==> config.mk <==
export PLATFORM = ihp-sg13g2
export DESIGN_NAME = bcxtreme_result_collector
export DESIGN_NICKNAME = d
export VERILOG_FILES = /design/src/rtl/bcxtreme_result_collector_pkg.sv /design/src/rtl/bcxtreme_nonce_tracker.sv /design/src/rtl/bcxtreme_result_collector.sv
export SDC_FILE = /design/constraint.sdc
export NUM_CORES = 1
export LEC_CHECK = 0
export ABC_AREA = 1
export ABC_CLOCK_PERIOD_IN_PS = 3550
export BUFFER_PORTS_ARGS = -buffer_cell sg13g2_buf_2
export CORE_UTILIZATION = 50
export CTS_BUF_LIST = sg13g2_buf_4
export DETAILED_ROUTE_END_ITERATION = 8
export GPL_ROUTABILITY_DRIVEN = 0
export PLACE_DENSITY = 0.73
export SLEW_MARGIN = 40
export SYNTH_ARGS = -nofsm -noshare
export SYNTH_HDL_FRONTEND = slang
export SYNTH_SLANG_ARGS = --single-unit
==> constraint.sdc <==
create_clock -name clk -period 3.55 [get_ports clk]
set_input_delay 0.1775 -clock clk [delete_from_list [all_inputs] [get_ports clk]]
set_output_delay 0.1775 -clock clk [all_outputs]
set_load 0.01 [all_outputs]
==> src/rtl/bcxtreme_result_collector_pkg.sv <==
// Shared types for the result collector.
//   state_e  : collector FSM states
//   result_t : registered result payload {found, nonce, block}
package bcxtreme_result_collector_pkg;
   localparam int NONCE_W = 32;
   localparam int BLOCK_W = 8;   // width of the block tag carried in result_t

   typedef enum logic [1:0] {
      ST_IDLE,
      ST_SEARCH,
      ST_HOLD,
      ST_DONE
   } state_e;

   typedef struct packed {
      logic               found;
      logic [NONCE_W-1:0] nonce;
      logic [BLOCK_W-1:0] block;
   } result_t;
endpackage

==> src/rtl/bcxtreme_nonce_tracker.sv <==
// Tracks the nonce offset within the current block and the block sequence id.
//   clk, rst       : clock, async active-high reset
//   valid_i        : one nonce step completed this cycle
//   newblock_i     : this step is offset 0 of a new block
//   cur_off_o      : offset of the step being presented this cycle
//   cur_block_o    : block id of the step being presented this cycle
//   last_o         : presented step is the last offset of the block
module bcxtreme_nonce_tracker #(
   parameter int OFFW        = 31,
   parameter int BLOCKIDBITS = 8
) (
   input  logic                   clk,
   input  logic                   rst,
   input  logic                   valid_i,
   input  logic                   newblock_i,
   output logic [OFFW-1:0]        cur_off_o,
   output logic [BLOCKIDBITS-1:0] cur_block_o,
   output logic                   last_o
);
   logic [OFFW-1:0]        off_q;
   logic [BLOCKIDBITS-1:0] blk_q;
   logic                   nb;

   assign nb = valid_i & newblock_i;

   // The register holds the offset of the *next* step; a newblock step
   // overrides it with 0 combinationally so it is evaluated at offset 0.
   assign cur_off_o   = nb ? '0 : off_q;
   assign cur_block_o = nb ? blk_q + 1'b1 : blk_q;
   assign last_o      = &cur_off_o;

   always_ff @(posedge clk or posedge rst) begin
      if (rst) begin
         off_q <= '0;
         blk_q <= '0;
      end else if (valid_i) begin
         off_q <= cur_off_o + 1'b1;
         blk_q <= cur_block_o;
      end
   end
endmodule

==> src/rtl/bcxtreme_result_collector.sv <==
// Chain terminus: rebuilds the winning nonce and presents one result per
// block (found or exhausted) over a valid/ready handshake.
//   clk, rst       : clock, async active-high reset
//   valid_i        : chain-wide nonce step completed
//   newblock_i     : step is offset 0 of a new block
//   victory_i      : chain-wide success for this step
//   nonce_start_i  : partition index of the winning processor
//   result_valid/result_ready : result handshake
//   result_found   : 1 = winning nonce, 0 = block exhausted
//   result_nonce   : winning nonce ({offset, nonce_start}), 0 if exhausted
//   result_block   : block sequence tag
//   missed_count   : saturating count of victories dropped during HOLD
module bcxtreme_result_collector
   import bcxtreme_result_collector_pkg::*;
#(
   parameter int PARTITIONBITS = 1,
   parameter int BLOCKIDBITS   = 8
) (
   input  logic                     clk,
   input  logic                     rst,
   input  logic                     valid_i,
   input  logic                     newblock_i,
   input  logic                     victory_i,
   input  logic [PARTITIONBITS-1:0] nonce_start_i,
   output logic                     result_valid,
   input  logic                     result_ready,
   output logic                     result_found,
   output logic [NONCE_W-1:0]       result_nonce,
   output logic [BLOCKIDBITS-1:0]   result_block,
   output logic [7:0]               missed_count
);
   localparam int OFFW = NONCE_W - PARTITIONBITS;

   state_e  state_q, state_d;
   result_t res_q, res_d;
   logic    vld_q, vld_d;
   logic    pend_q, pend_d;
   logic [7:0] miss_q, miss_d;

   logic [OFFW-1:0]        cur_off;
   logic [BLOCKIDBITS-1:0] cur_blk;
   logic                   last;
   logic                   nb, win, do_eval;

   bcxtreme_nonce_tracker #(
      .OFFW        (OFFW),
      .BLOCKIDBITS (BLOCKIDBITS)
   ) u_trk (
      .clk         (clk),
      .rst         (rst),
      .valid_i     (valid_i),
      .newblock_i  (newblock_i),
      .cur_off_o   (cur_off),
      .cur_block_o (cur_blk),
      .last_o      (last)
   );

   assign nb  = valid_i & newblock_i;
   assign win = valid_i & victory_i;

   // A step is evaluated in SEARCH, or in IDLE/DONE when it opens a block.
   assign do_eval = (state_q == ST_SEARCH && valid_i) ||
                    ((state_q == ST_IDLE || state_q == ST_DONE) && nb);

   always_comb begin
      state_d = state_q;
      res_d   = res_q;
      vld_d   = vld_q;
      pend_d  = pend_q;
      miss_d  = miss_q;

      if (do_eval) begin
         state_d = ST_SEARCH;
         // Victory outranks exhaustion on the last step.
         if (win) begin
            res_d   = '{found: 1'b1, nonce: {cur_off, nonce_start_i}, block: cur_blk};
            vld_d   = 1'b1;
            state_d = ST_HOLD;
         end else if (last) begin
            res_d   = '{found: 1'b0, nonce: '0, block: cur_blk};
            vld_d   = 1'b1;
            state_d = ST_HOLD;
         end
      end

      if (state_q == ST_HOLD) begin
         if (win && miss_q != 8'hFF) miss_d = miss_q + 8'd1;
         if (nb) pend_d = 1'b1;
         if (result_ready) begin
            vld_d   = 1'b0;
            pend_d  = 1'b0;
            // A block opened on the accept cycle itself still counts as pending.
            state_d = (pend_q || nb) ? ST_SEARCH : ST_DONE;
         end
      end
   end

   always_ff @(posedge clk or posedge rst) begin
      if (rst) begin
         state_q <= ST_IDLE;
         res_q   <= '0;
         vld_q   <= 1'b0;
         pend_q  <= 1'b0;
         miss_q  <= '0;
      end else begin
         state_q <= state_d;
         res_q   <= res_d;
         vld_q   <= vld_d;
         pend_q  <= pend_d;
         miss_q  <= miss_d;
      end
   end

   assign result_valid = vld_q;
   assign result_found = res_q.found;
   assign result_nonce = res_q.nonce;
   assign result_block = res_q.block;
   assign missed_count = miss_q;
endmodule

==> key figures, run 1 <==
Outcome
  • Failing checks: max-fanout violations
  • Outcome: complete, but fails checks

Global routing
  • First-pass GRT wire length: 21600 um
  • Initial antenna violation count: 0
  • Largest net degree at the start of global routing: 17
  • Total GRT Usage: 7.17%
  • Vias in the first global route: between 3000 and 4000
  • GRT Residual Overflow: 0

Critical path
  • FF-to-FF Start: u_trk.off_q[0]
  • WP data required: between 3 and 4 ns
  • CP Capture Type: register
  • Worst R2R Setup Slack: 1.53 ns
  • Kind of critical path: primary input to register
  • Crit path DAT: 2.30 ns
  • Worst R2R End: result_nonce[1]
  • Critical Path Fanout Max: 8
  • Worst Setup Start Kind: primary input
  • Reg2Reg Depth: 9

Timing
  • Clk_skew: between 0.007 and 0.008 ns
  • Setup TNS: 0 ns
  • Final max-slew violation count: 0
  • Slew @ Worst Pin: 0.331 ns
  • Final hold viol count: 0
  • Fmax: roughly 470 MHz
  • Tcrit/Tclk final: 60.1%
  • Final worst slack: approximately 1.4 ns
  • Finish-stage setup viols: 0
  • Final Critical Period: 2.13 ns
  • Slew headroom: 86.8%
  • RSZ-0062 raised after global routing: no
  • Max-fanout violation count: 1

Routing
  • Via density: about 5.9
  • DR WL/cell: 22.3 um
  • DRT antenna net count: 0
  • DRT Pass-1 Iters: 4
  • DR iter-0 viols: around 180
  • # DRC: 0
  • DR vias: 3341
  • Final wirelength: 12700 um

Pwr
  • Peak supply drop: 10.5 mV
  • Sequential fraction of design power: 72.7%
  • Net Sw Power: ~0.39 mW
  • Clock share of power: about 17%
  • Switching Share: 17.3%
  • P_leak: 433 nW
  • Internal: 1.85 mW
  • Comb power frac: 9.9%
  • Pwr/cell area: 261 nW/um^2

Synthesis
  • Syn Nets: between 400 and 500
  • Synth warn: 1
  • Avg Inst Size Synth: 16.2 sq um
  • Post-synthesis register bit count: 92
  • Register area share after synthesis: between 50 and 60%
  • Synth Instances: about 480
  • Mapped Area: 7700 sq um
  • Unique masters post-synth: 23

Floorplan
  • Die Span X: between 150 and 200 um
  • FP Rows: 32
  • Tap cells: 0
  • Die Y: about 160 um
  • Initial Util: 51.4%
  • # IOs: 57
  • Die area: 25300 sq um
  • Core box area: 15000 sq um

Clock network
  • Post-CTS setup buffers: 0
  • Clock tree from TritonCTS: built
  • CTS Hold Bufs: 0
  • CTS sink count: 92
  • Clk Latency, worst-skew pair: 0.29 ns
  • H-tree lvl count: 4
  • Clock root cell: buf_4
  • Bufs on Longest Clock Path: 2
  • Clk slew on worst S/H paths: 0.05 ns
  • # resized after CTS: 0
  • TritonCTS Buffers: 17

Worst hold path
  • Hold Crit Start: nonce_start_i
  • Worst min-delay path class: primary input to register
  • Hold Path End: result_nonce[0]
  • Worst hold path depth: 3

Final layout
  • Non-filler instance count after layout: between 500 and 600
  • Number of fill cells in the layout: approximately 830
  • Share of layout cells above drive strength 1: 13.5%
  • Area grow syn2layout: 11.4%
  • Antenna diode count: 0
  • Total Nets Final: 575

Placed design
  • DP HPWL: 9980 um
  • Placed Cells: 549
  • DP Worst Slack: 1.14 ns
  • # port buffers: 56

Flow run
  • Max-cap violations: 0
## sequential cells by signal, indices dropped and copies added, names as in the netlist
signal,count
result_found,1
result_block,8
u_trk.off_q,31
u_trk.blk_q,8
pend_q,1
state_q,2
result_valid,1
missed_count,8
result_nonce,32
## power groups by stage
stage	Combinational, mW	Sequential (mW)	Clock [mW]
after detailed placement	0.224	1.65	0
final	0.221	1.63	0.390
after CTS	0.227	1.63	0.402
after floorplan	0.115	1.65	0
after global routing	0.249	1.64	0.444
after global placement	0.221	1.64	0
## critical path: stages
cell and delay [ns]:
buf_2 0.09, nand2_2 0.08, buf_1 0.18, buf_1 0.23, nand3_1 0.14, nor3_1 0.18, nand4_1 0.18, nor3_1 0.19
nand4_1 0.34, buf_1 0.21, buf_1 0.18, nand3_1 0.07, nand2_1 0.05
## worst max-delay path by stage
stage                     from         endpoint  slack [ns]  depth (start not counted)
CTS                 newblock_i  result_nonce[1]        1.44                         13
floorplan                  rst  missed_count[0]        1.58                          1
global placement    newblock_i     result_found        1.29                         12
global route        newblock_i  result_nonce[6]        1.24                         15
detailed placement  newblock_i  result_nonce[1]        1.14                         13
finish              newblock_i  result_nonce[1]        1.42                         13
## layout by cell type (no fill, tap or decap), types with 9 or more instances in the layout
cell	Yosys	final
o21ai_1	9	9
dfrbpq_1	92	92
xnor2_1	17	17
nand3_1	63	63
a21oi_1	19	19
nor3_1	15	15
nand2_1	106	106
buf_2	0	56
inv_1	51	55
buf_1	17	36
nor2_1	45	45
buf_4	1	17
nor2b_1	10	10
## Yosys cell counts
master | instances | area share (%)
buf_4 | 1 | 0.19
nor2_2 | 1 | 0.14
nor3_1 | 15 | 1.8
a21o_1 | 3 | 0.49
a21oi_1 | 19 | 2.2
o21ai_1 | 9 | 1.1
dfrbpq_1 | 92 | 59
nor4_1 | 1 | 0.14
nand3_1 | 63 | 7.4
nand2_1 | 106 | 10
nand4_1 | 7 | 0.99
nor2b_1 | 10 | 1.2
nor2_1 | 45 | 4.2
inv_1 | 51 | 3.6
nand2b_1 | 7 | 0.82
buf_8 | 1 | 0.31
nor3_2 | 2 | 0.42
buf_1 | 17 | 1.6
and3_1 | 1 | 0.16
mux2_1 | 1 | 0.24
xnor2_1 | 17 | 3.2
nand2_2 | 1 | 0.14
xor2_1 | 6 | 1.1
## per-stage QoR
step           cell area [sq um]  utilization [%]  hold slack (ns)  total power, mW
6_report                    8580             57.3           0.0652             2.24
5_1_grt                     8580             57.3           0.0402             2.33
4_1_cts                     8580             57.3           0.0542             2.26
3_5_place_dp                8310             55.5            0.283             1.87
3_3_place_gp                8310             55.5            0.278             1.86
2_1_floorplan               7700                -            0.261             1.77
## area by class of cell
class	instances	area, sq um	share of cell area (%)
flip-flops and latches	92	4510	52.5
multi-input cells	314	2760	32.1
repair buffers	92	769	8.97
inverters	51	278	3.24
clock buffers	17	247	2.88
clock inverters	4	21.8	0.254
## per-layer routing
| layer | vias to the layer above | global-route usage [%] | routed length [um] |
|---|---|---|---|
| Metal5 | - | 0 | 0 |
| Metal4 | 0 | 0 | 235 |
| Metal3 | 45 | 11.6 | 5960 |
| Metal2 | 1513 | 17.8 | 6540 |
| Metal1 | 1783 | - | - |
## cells by family (layout without fill, tap and decap cells)
group,count (synthesis),in the layout,synth area share [%]
muxes,1,1,0.236
xor gates and xnor gates,23,23,4.33
AOI/OAI and AO/OA,31,31,3.79
buffers and inverters,70,164,5.70
and+or+nand+nor,259,259,27.4
DFF,92,92,58.5
Power figures use the tool's default switching activity.
==> run 2, diff against run 1 <==
--- a/config.mk
+++ b/config.mk
@@ -6,7 +6,7 @@
 export NUM_CORES = 1
 export LEC_CHECK = 0
 export ABC_AREA = 1
-export ABC_CLOCK_PERIOD_IN_PS = 3550
+export ABC_CLOCK_PERIOD_IN_PS = 2250
 export BUFFER_PORTS_ARGS = -buffer_cell sg13g2_buf_2
 export CORE_UTILIZATION = 50
 export CTS_BUF_LIST = sg13g2_buf_4
==> constraint.sdc (replaced) <==
create_clock -name clk -period 2.25 [get_ports clk]
set_input_delay 0.1125 -clock clk [delete_from_list [all_inputs] [get_ports clk]]
set_output_delay 0.1125 -clock clk [all_outputs]
set_load 0.01 [all_outputs]
==> key figures, run 2 (synthesized netlist as in run 1, its figures left out) <==
Timing
  • Final hold viol count: 0 (unchanged)
  • Max-fanout violation count: 1 (unchanged)
  • Final max-slew violation count: 0 (unchanged)
  • RSZ-0062 raised after global routing: no
  • Tcrit/Tclk final: 81.3%
  • Slew @ Worst Pin: 0.315 ns (-0.0163 ns)
  • Fmax: 546 MHz
  • Setup TNS: 0 ns (unchanged)
  • Slew headroom: 87.4% (+0.65 points)
  • Finish-stage setup viols: 0 (unchanged)
  • Final Critical Period: about 1.8 ns
  • Clk_skew: 0.00783 ns (+0.000519 ns)

Critical path
  • Worst Setup Start Kind: register
  • Worst R2R End: result_nonce[13]
  • Reg2Reg Depth: 10 (+1)
  • Crit path DAT: 2.00 ns (-0.30 ns)
  • CP Capture Type: register
  • Crit path capture: result_nonce[13]
  • WP data required: 2.42 ns (-1.30 ns)
  • Crit path launch: state_q[1]
  • Worst R2R Setup Slack: 0.42 ns (-1.11 ns)
  • Critical Path Fanout Max: 8 (unchanged)
  • Kind of critical path: register to register
  • FF-to-FF Start: state_q[1]

Pwr
  • Final Power: 3.53 mW (+58%)
  • Peak supply drop: 12.0 mV (+15%)
  • Pwr/cell area: 409 nW/um^2 (+57%)
  • P_leak: 432 nW (-0.22%)

Routing
  • Final wirelength: 12900 um (+1.1%)
  • DRT Pass-1 Iters: 4 (unchanged)
  • # DRC: 0 (unchanged)
  • DR iter-0 viols: 164 (-6.8%)
  • DR vias: 3371 (+0.90%)
  • Top Layer Used: Metal5
  • DR WL Metal4: 357 um (+52%)
  • DRT antenna net count: 0 (unchanged)
  • Metal3 wire len: 5940 um (-0.29%)
  • DR WL/cell: 22.3 um (about the same)
  • Metal2 WL: 6550 um (+0.21%)
  • Via density: 5.85 (-0.15%)

Outcome
  • Outcome: complete, but fails checks
  • Failing checks: max-fanout violations

Global routing
  • Total GRT Usage: 7.25% (+0.077 points)
  • Vias in the first global route: 3573 (+2.9%)
  • Initial antenna violation count: 0 (unchanged)
  • First-pass GRT wire length: 21500 um (-0.27%)
  • Largest net degree at the start of global routing: 17 (unchanged)
  • GRT Residual Overflow: 0 (unchanged)

Clock network
  • Bufs on Longest Clock Path: 2 (unchanged)
  • TritonCTS Buffers: 17 (unchanged)
  • Clk slew on worst S/H paths: 0.05 ns (about the same)
  • # resized after CTS: 0 (unchanged)
  • Clk Latency, worst-skew pair: 0.29 ns (about the same)
  • CTS sink count: 92 (unchanged)
  • Post-CTS setup buffers: 0 (unchanged)
  • Clock tree from TritonCTS: built
  • Clock root cell: buf_4
  • H-tree lvl count: 4 (unchanged)

Placed design
  • DP HPWL: 10100 um (+0.74%)
  • # port buffers: 56 (unchanged)

Final layout
  • Most common cell after layout, fill and taps aside: nand2_1
  • Antenna diode count: 0 (unchanged)
  • Largest register FFs: 32 (unchanged)
  • Total Nets Final: 581 (+1.0%)
  • Most frequent cells in the layout: 106 x nand2_1, 92 x dfrbpq_1, 63 x nand3_1
  • Share of layout cells above drive strength 1: 13.9% (+0.38 points)
  • Area grow syn2layout: 12.2%
  • Core Util, Final: 57.7% (+0.45 points)

Floorplan
  • Core box area: 15000 sq um (unchanged)
  • Die Span X: 159 um (unchanged)
  • Tap cells: 0 (unchanged)
  • # IOs: 57 (unchanged)
  • Die Y: 159 um (unchanged)
  • Initial Util: 51.4% (unchanged)
  • Die area: 25300 sq um (unchanged)
  • FP Rows: 32 (unchanged)

Flow run
  • Max-cap violations: 0 (unchanged)

Worst hold path
  • Worst min-delay path class: primary input to register
-- run 2: layer usage --
| metal | up-vias | track usage (%) |
|---|---|---|
| Metal4 | 2 | 0.213 |
| Metal5 | - | 0 |
| Metal3 | 54 | 11.8 |
| Metal2 | 1525 | 17.6 |
| Metal1 | 1790 | - |
-- run 2: stage by stage --
stage | setup WS [ns] | instance area (sq um) | hold slack [ns] | instances
2_1_floorplan | 0.341 | 7700 | 0.215 | 476
3_3_place_gp | 0.321 | 8340 | 0.280 | 553
3_5_place_dp | 0.245 | 8340 | 0.282 | 553
4_1_cts | 0.419 | 8630 | 0.00612 | 575
5_1_grt | 0.182 | 8650 | 0.112 | 576
6_report | 0.420 | 8650 | 0.112 | 576
-- run 2: final cells by class --
class,instances,area [sq um]
clock buffers,17,247
multi-input cells,314,2760
fillers,815,6330
repair buffers,98,836
inverters,51,278
flip-flops and latches,92,4510
clock inverters,4,21.8
-- run 2: power by group --
group	total (mW)	internal, mW	switching (mW)
Clock	0.613	0.281	0.332
Combinational	0.355	0.161	0.194
Sequential	2.57	2.48	0.0848
-- run 2: critical path: stages (launching register included) --
cell and delay [ns]:
dfrbpq_1 0.18, inv_1 0.06, nor2_1 0.08, nor3_1 0.25
inv_1 0.12, nor2_1 0.27, inv_1 0.26, buf_1 0.19
buf_1 0.17, nand3_1 0.08, nand2_1 0.05
-- run 2: worst min-delay path by stage --
stage / from / to / slack (ns) / cells after the start
finish: newblock_i / u_trk.off_q[4] / 0.11 / 4
global placement: missed_count[5] / missed_count[5] / 0.28 / 1
floorplan: nonce_start_i / result_nonce[0] / 0.22 / 2
CTS: result_ready / state_q[0] / 0.006 / 3
detailed placement: result_nonce[8] / result_nonce[8] / 0.28 / 2
global route: newblock_i / u_trk.off_q[4] / 0.11 / 4
-- run 2: what timing repair did --
item / CTS / global route
hold buffers: 1 / 1
setup endpoints to repair: 0 / 0
hold endpoints to repair: 1 / 1
==> run 3, diff against run 2 <==
--- a/config.mk
+++ b/config.mk
@@ -5,8 +5,8 @@
 export SDC_FILE = /design/constraint.sdc
 export NUM_CORES = 1
 export LEC_CHECK = 0
-export ABC_AREA = 1
-export ABC_CLOCK_PERIOD_IN_PS = 2250
+export ABC_AREA = 0
+export ABC_CLOCK_PERIOD_IN_PS = 1900
 export BUFFER_PORTS_ARGS = -buffer_cell sg13g2_buf_2
 export CORE_UTILIZATION = 50
 export CTS_BUF_LIST = sg13g2_buf_4
==> constraint.sdc (replaced) <==
create_clock -name clk -period 1.9 [get_ports clk]
set_input_delay 0.095 -clock clk [delete_from_list [all_inputs] [get_ports clk]]
set_output_delay 0.095 -clock clk [all_outputs]
set_load 0.01 [all_outputs]
==> key figures, run 3 <==
Outcome
  • Outcome: complete, but fails checks
  • Failing checks: max-fanout violations

Placed design
  • DP HPWL: 9930 um (-1.2%)
  • DP Worst Slack: 0.226 ns (-0.0189 ns)
  • # port buffers: 56 (unchanged)
  • Dpl cell area: 8340 sq um (-0.11%)

Timing
  • Final hold viol count: 0 (unchanged)
  • RSZ-0062 raised after global routing: no
  • Setup TNS: 0 ns (unchanged)
  • Slew headroom: 88.1% (+0.61 points)
  • Final worst slack: 0.190 ns (-0.230 ns)
  • Clk_skew: 0.00894 ns (+0.00111 ns)
  • Slew @ Worst Pin: 0.299 ns (-0.0154 ns)
  • Final Critical Period: 1.71 ns (-0.120 ns)
  • Tcrit/Tclk final: 90.0% (+8.7 points)
  • Max-fanout violation count: 1 (unchanged)
  • Hold WS: 0.0336 ns (-0.0787 ns)
  • Final max-slew violation count: 0 (unchanged)
  • Finish-stage setup viols: 0 (unchanged)
  • Fmax: 585 MHz (+7.0%)

Flow run
  • Max-cap violations: 0 (unchanged)

Synthesis
  • Top area cells in the synthesized netlist: dfrbpq_1 59%, a21o_1 6.6%, and2_1 5.0%
  • Synth Instances: 399 (-16%)
  • Synth warn: 1 (unchanged)
  • Simple-gate share of the synthesized area: 19.4% (-8.0 points)
  • Top-count cell post-synth: dfrbpq_1
  • Most used flip-flop cell after synthesis: dfrbpq_1
  • Register area share after synthesis: 58.6% (+0.11 points)
  • Combinational family with the most area after synthesis: simple AND/OR/NAND/NOR gates
  • Cell taking the most area after synthesis: dfrbpq_1
  • Area fraction in compound gates after synthesis: 11.6% (+7.8 points)
  • Mapped Area: 7690 sq um (-0.19%)
  • Unique masters post-synth: 25 (+8.7%)
  • XOR/XNOR Fraction of Synth Area: 4.34% (+0.0082 points)
  • Most common library cells after synthesis: 92 x dfrbpq_1, 42 x and2_1, 40 x a21o_1
  • Top-area cell type share of the netlist area: 58.6% (+0.11 points)
  • Post-synthesis register bit count: 92 (unchanged)
  • Syn Nets: 406 (-16%)
  • Avg Inst Size Synth: 19.3 sq um (+19%)
  • Mux cell area share after synthesis: 2.60% (+2.4 points)

Critical path
  • Crit path buffers/inverters: 2 (-3)
  • Worst Setup Start Kind: register
  • CP max stage delay: 0.32 ns (+0.05 ns)
  • Crit path max-delay cell type: nor4_2
  • Reg2Reg Depth: 7 (-3)
  • WP data required: 2.07 ns (-0.35 ns)
  • Worst R2R End: result_block[2]
  • CP Capture Type: register
  • FF-to-FF Start: u_trk.off_q[2]
  • Worst path top cell family by delay: simple AND/OR/NAND/NOR gates
  • Crit path DAT: 1.88 ns (-0.12 ns)
  • Critical Path Fanout Max: 8 (unchanged)
  • Critical-path cell list: nand4_1, nor4_2, and2_1, a21oi_1, buf_4, buf_1, mux2_1
  • Worst R2R Setup Slack: 0.19 ns (-0.23 ns)
  • Kind of critical path: register to register

Pwr
  • P_leak: 432 nW (-0.15%)
  • Peak supply drop: 8.31 mV (-31%)
  • Pwr/cell area: 496 nW/um^2 (+21%)

Routing
  • DRT antenna net count: 0 (unchanged)
  • DR vias: 3149 (-6.6%)
  • DR iter-0 viols: 149 (-9.1%)
  • DR WL/cell: 25.6 um (+15%)
  • DRT Pass-1 Iters: 4 (unchanged)
  • Final wirelength: 12900 um (+0.15%)
  • # DRC: 0 (unchanged)
  • Via density: 6.26 (+7.0%)

Clock network
  • # resized after CTS: 0 (unchanged)
  • Clk slew on worst S/H paths: 0.05 ns (about the same)
  • Bufs on Longest Clock Path: 2 (unchanged)
  • TritonCTS Buffers: 17 (unchanged)
  • H-tree lvl count: 4 (unchanged)
  • Clk Latency, worst-skew pair: 0.29 ns (about the same)
  • Clock tree from TritonCTS: built
  • CTS sink count: 92 (unchanged)
  • Clock root cell: buf_4

Floorplan
  • Core box area: 14900 sq um (-0.39%)
  • Tap cells: 0 (unchanged)
  • Die Y: 159 um (about the same)
  • FP Rows: 32 (unchanged)
  • Initial Util: 51.5% (+0.10 points)
  • Die Span X: 159 um (about the same)
  • # IOs: 57 (unchanged)
  • Die area: 25300 sq um (-0.15%)

Final layout
  • Antenna diode count: 0 (unchanged)
  • Final instance area: 8620 sq um (-0.29%)
  • Area grow syn2layout: 12.1%
  • Core Util, Final: 57.8% (about the same)
  • Share of layout cells above drive strength 1: 15.9% (+2.0 points)
  • Largest register FFs: 32 (unchanged)
  • Total Nets Final: 508 (-13%)
  • Most common cell after layout, fill and taps aside: dfrbpq_1
  • Most frequent cells in the layout: 92 x dfrbpq_1, 60 x buf_2, 42 x and2_1

Global routing
  • GRT Residual Overflow: 0 (unchanged)
  • Initial antenna violation count: 0 (unchanged)
  • Total GRT Usage: 7.01% (-0.23 points)
  • Largest net degree at the start of global routing: 17 (unchanged)
  • First-pass GRT wire length: 20800 um (-3.5%)
  • Vias in the first global route: 3264 (-8.6%)

Worst hold path
  • Worst min-delay path class: primary input to register
  • Hold Path End: result_nonce[0]
  • Worst hold path depth: 3 (-1)
  • Hold Crit Start: nonce_start_i
==> run 3: changes by cell type in the layout (fill, tap and decap cells not counted), moves of 4 or more <==
| cell | delta |
|---|---|
| nand2_1 | -81 |
| and2_1 | +42 |
| nand3_1 | -41 |
| inv_1 | -38 |
| a21o_1 | +37 |
| nor2_1 | -28 |
| o21ai_1 | +16 |
| mux2_1 | +10 |
| and3_1 | +9 |
| nand4_1 | +8 |
| nor2b_1 | -7 |
| and4_1 | +4 |
| nor3_1 | -4 |
==> run 3: power by group <==
part           internal [mW]  total (mW)  switching [mW]
clock                  0.333       0.741           0.408
combinational          0.227       0.488           0.262
sequential              2.93        3.05           0.118
==> run 3: worst register-to-register path: stages (launching register included) <==
cell	delay (ns)
dfrbpq_1	0.25
nand4_1	0.29
nor4_2	0.32
and2_1	0.20
a21oi_1	0.12
buf_4	0.13
buf_1	0.14
mux2_1	0.15
==> run 3: kinds of logic after synthesis <==
logic type	after synthesis
AO/OA/AOI/OAI	82
AND/OR/NAND/NOR	160
XOR/XNOR	23
multiplexers	11
buffers and inverters	31
flip-flops	92
==> run 3: repair_timing <==
item	4_1_cts	5_1_grt
hold endpoints to repair	0	1
setup endpoints to repair	0	0
setup buffers	0	0
hold buffers	0	1
==> run 3: final cells by class <==
type,instances,area [sq um]
repair buffers,101,858
fillers,812,6300
inverters,13,70.8
flip-flops and latches,92,4510
multi-input cells,276,2920
clock buffers,17,247
clock inverters,4,21.8
==> run 3: stage by stage <==
step / power, mW / instances
after global routing: 4.44 / 503
after floorplan: 3.38 / 399
after CTS: 4.31 / 502
final: 4.28 / 503
after detailed placement: 3.58 / 481
after global placement: 3.57 / 481
==> run 3: how the worst max path moves through the flow <==
stage | start | end | slack [ns] | cells past startpoint
finish | u_trk.off_q[2] | result_block[2] | 0.19 | 7
CTS | u_trk.off_q[2] | result_block[4] | 0.21 | 7
floorplan | rst | missed_count[0] | 0.009 | 1
global placement | u_trk.off_q[2] | result_block[2] | 0.30 | 7
detailed placement | u_trk.off_q[2] | result_block[3] | 0.23 | 7
global route | u_trk.off_q[2] | result_block[6] | 0.11 | 7
==> run 3: layer usage <==
layer / wire length (um) / share of wire (%) / up-vias / GRT usage [%]
Metal5: 0 / 0 / - / 0
Metal4: 220 / 1.7 / 0 / 0.0711
Metal3: 5610 / 44 / 44 / 11.0
Metal2: 7050 / 55 / 1448 / 17.7
Metal1: - / - / 1657 / -
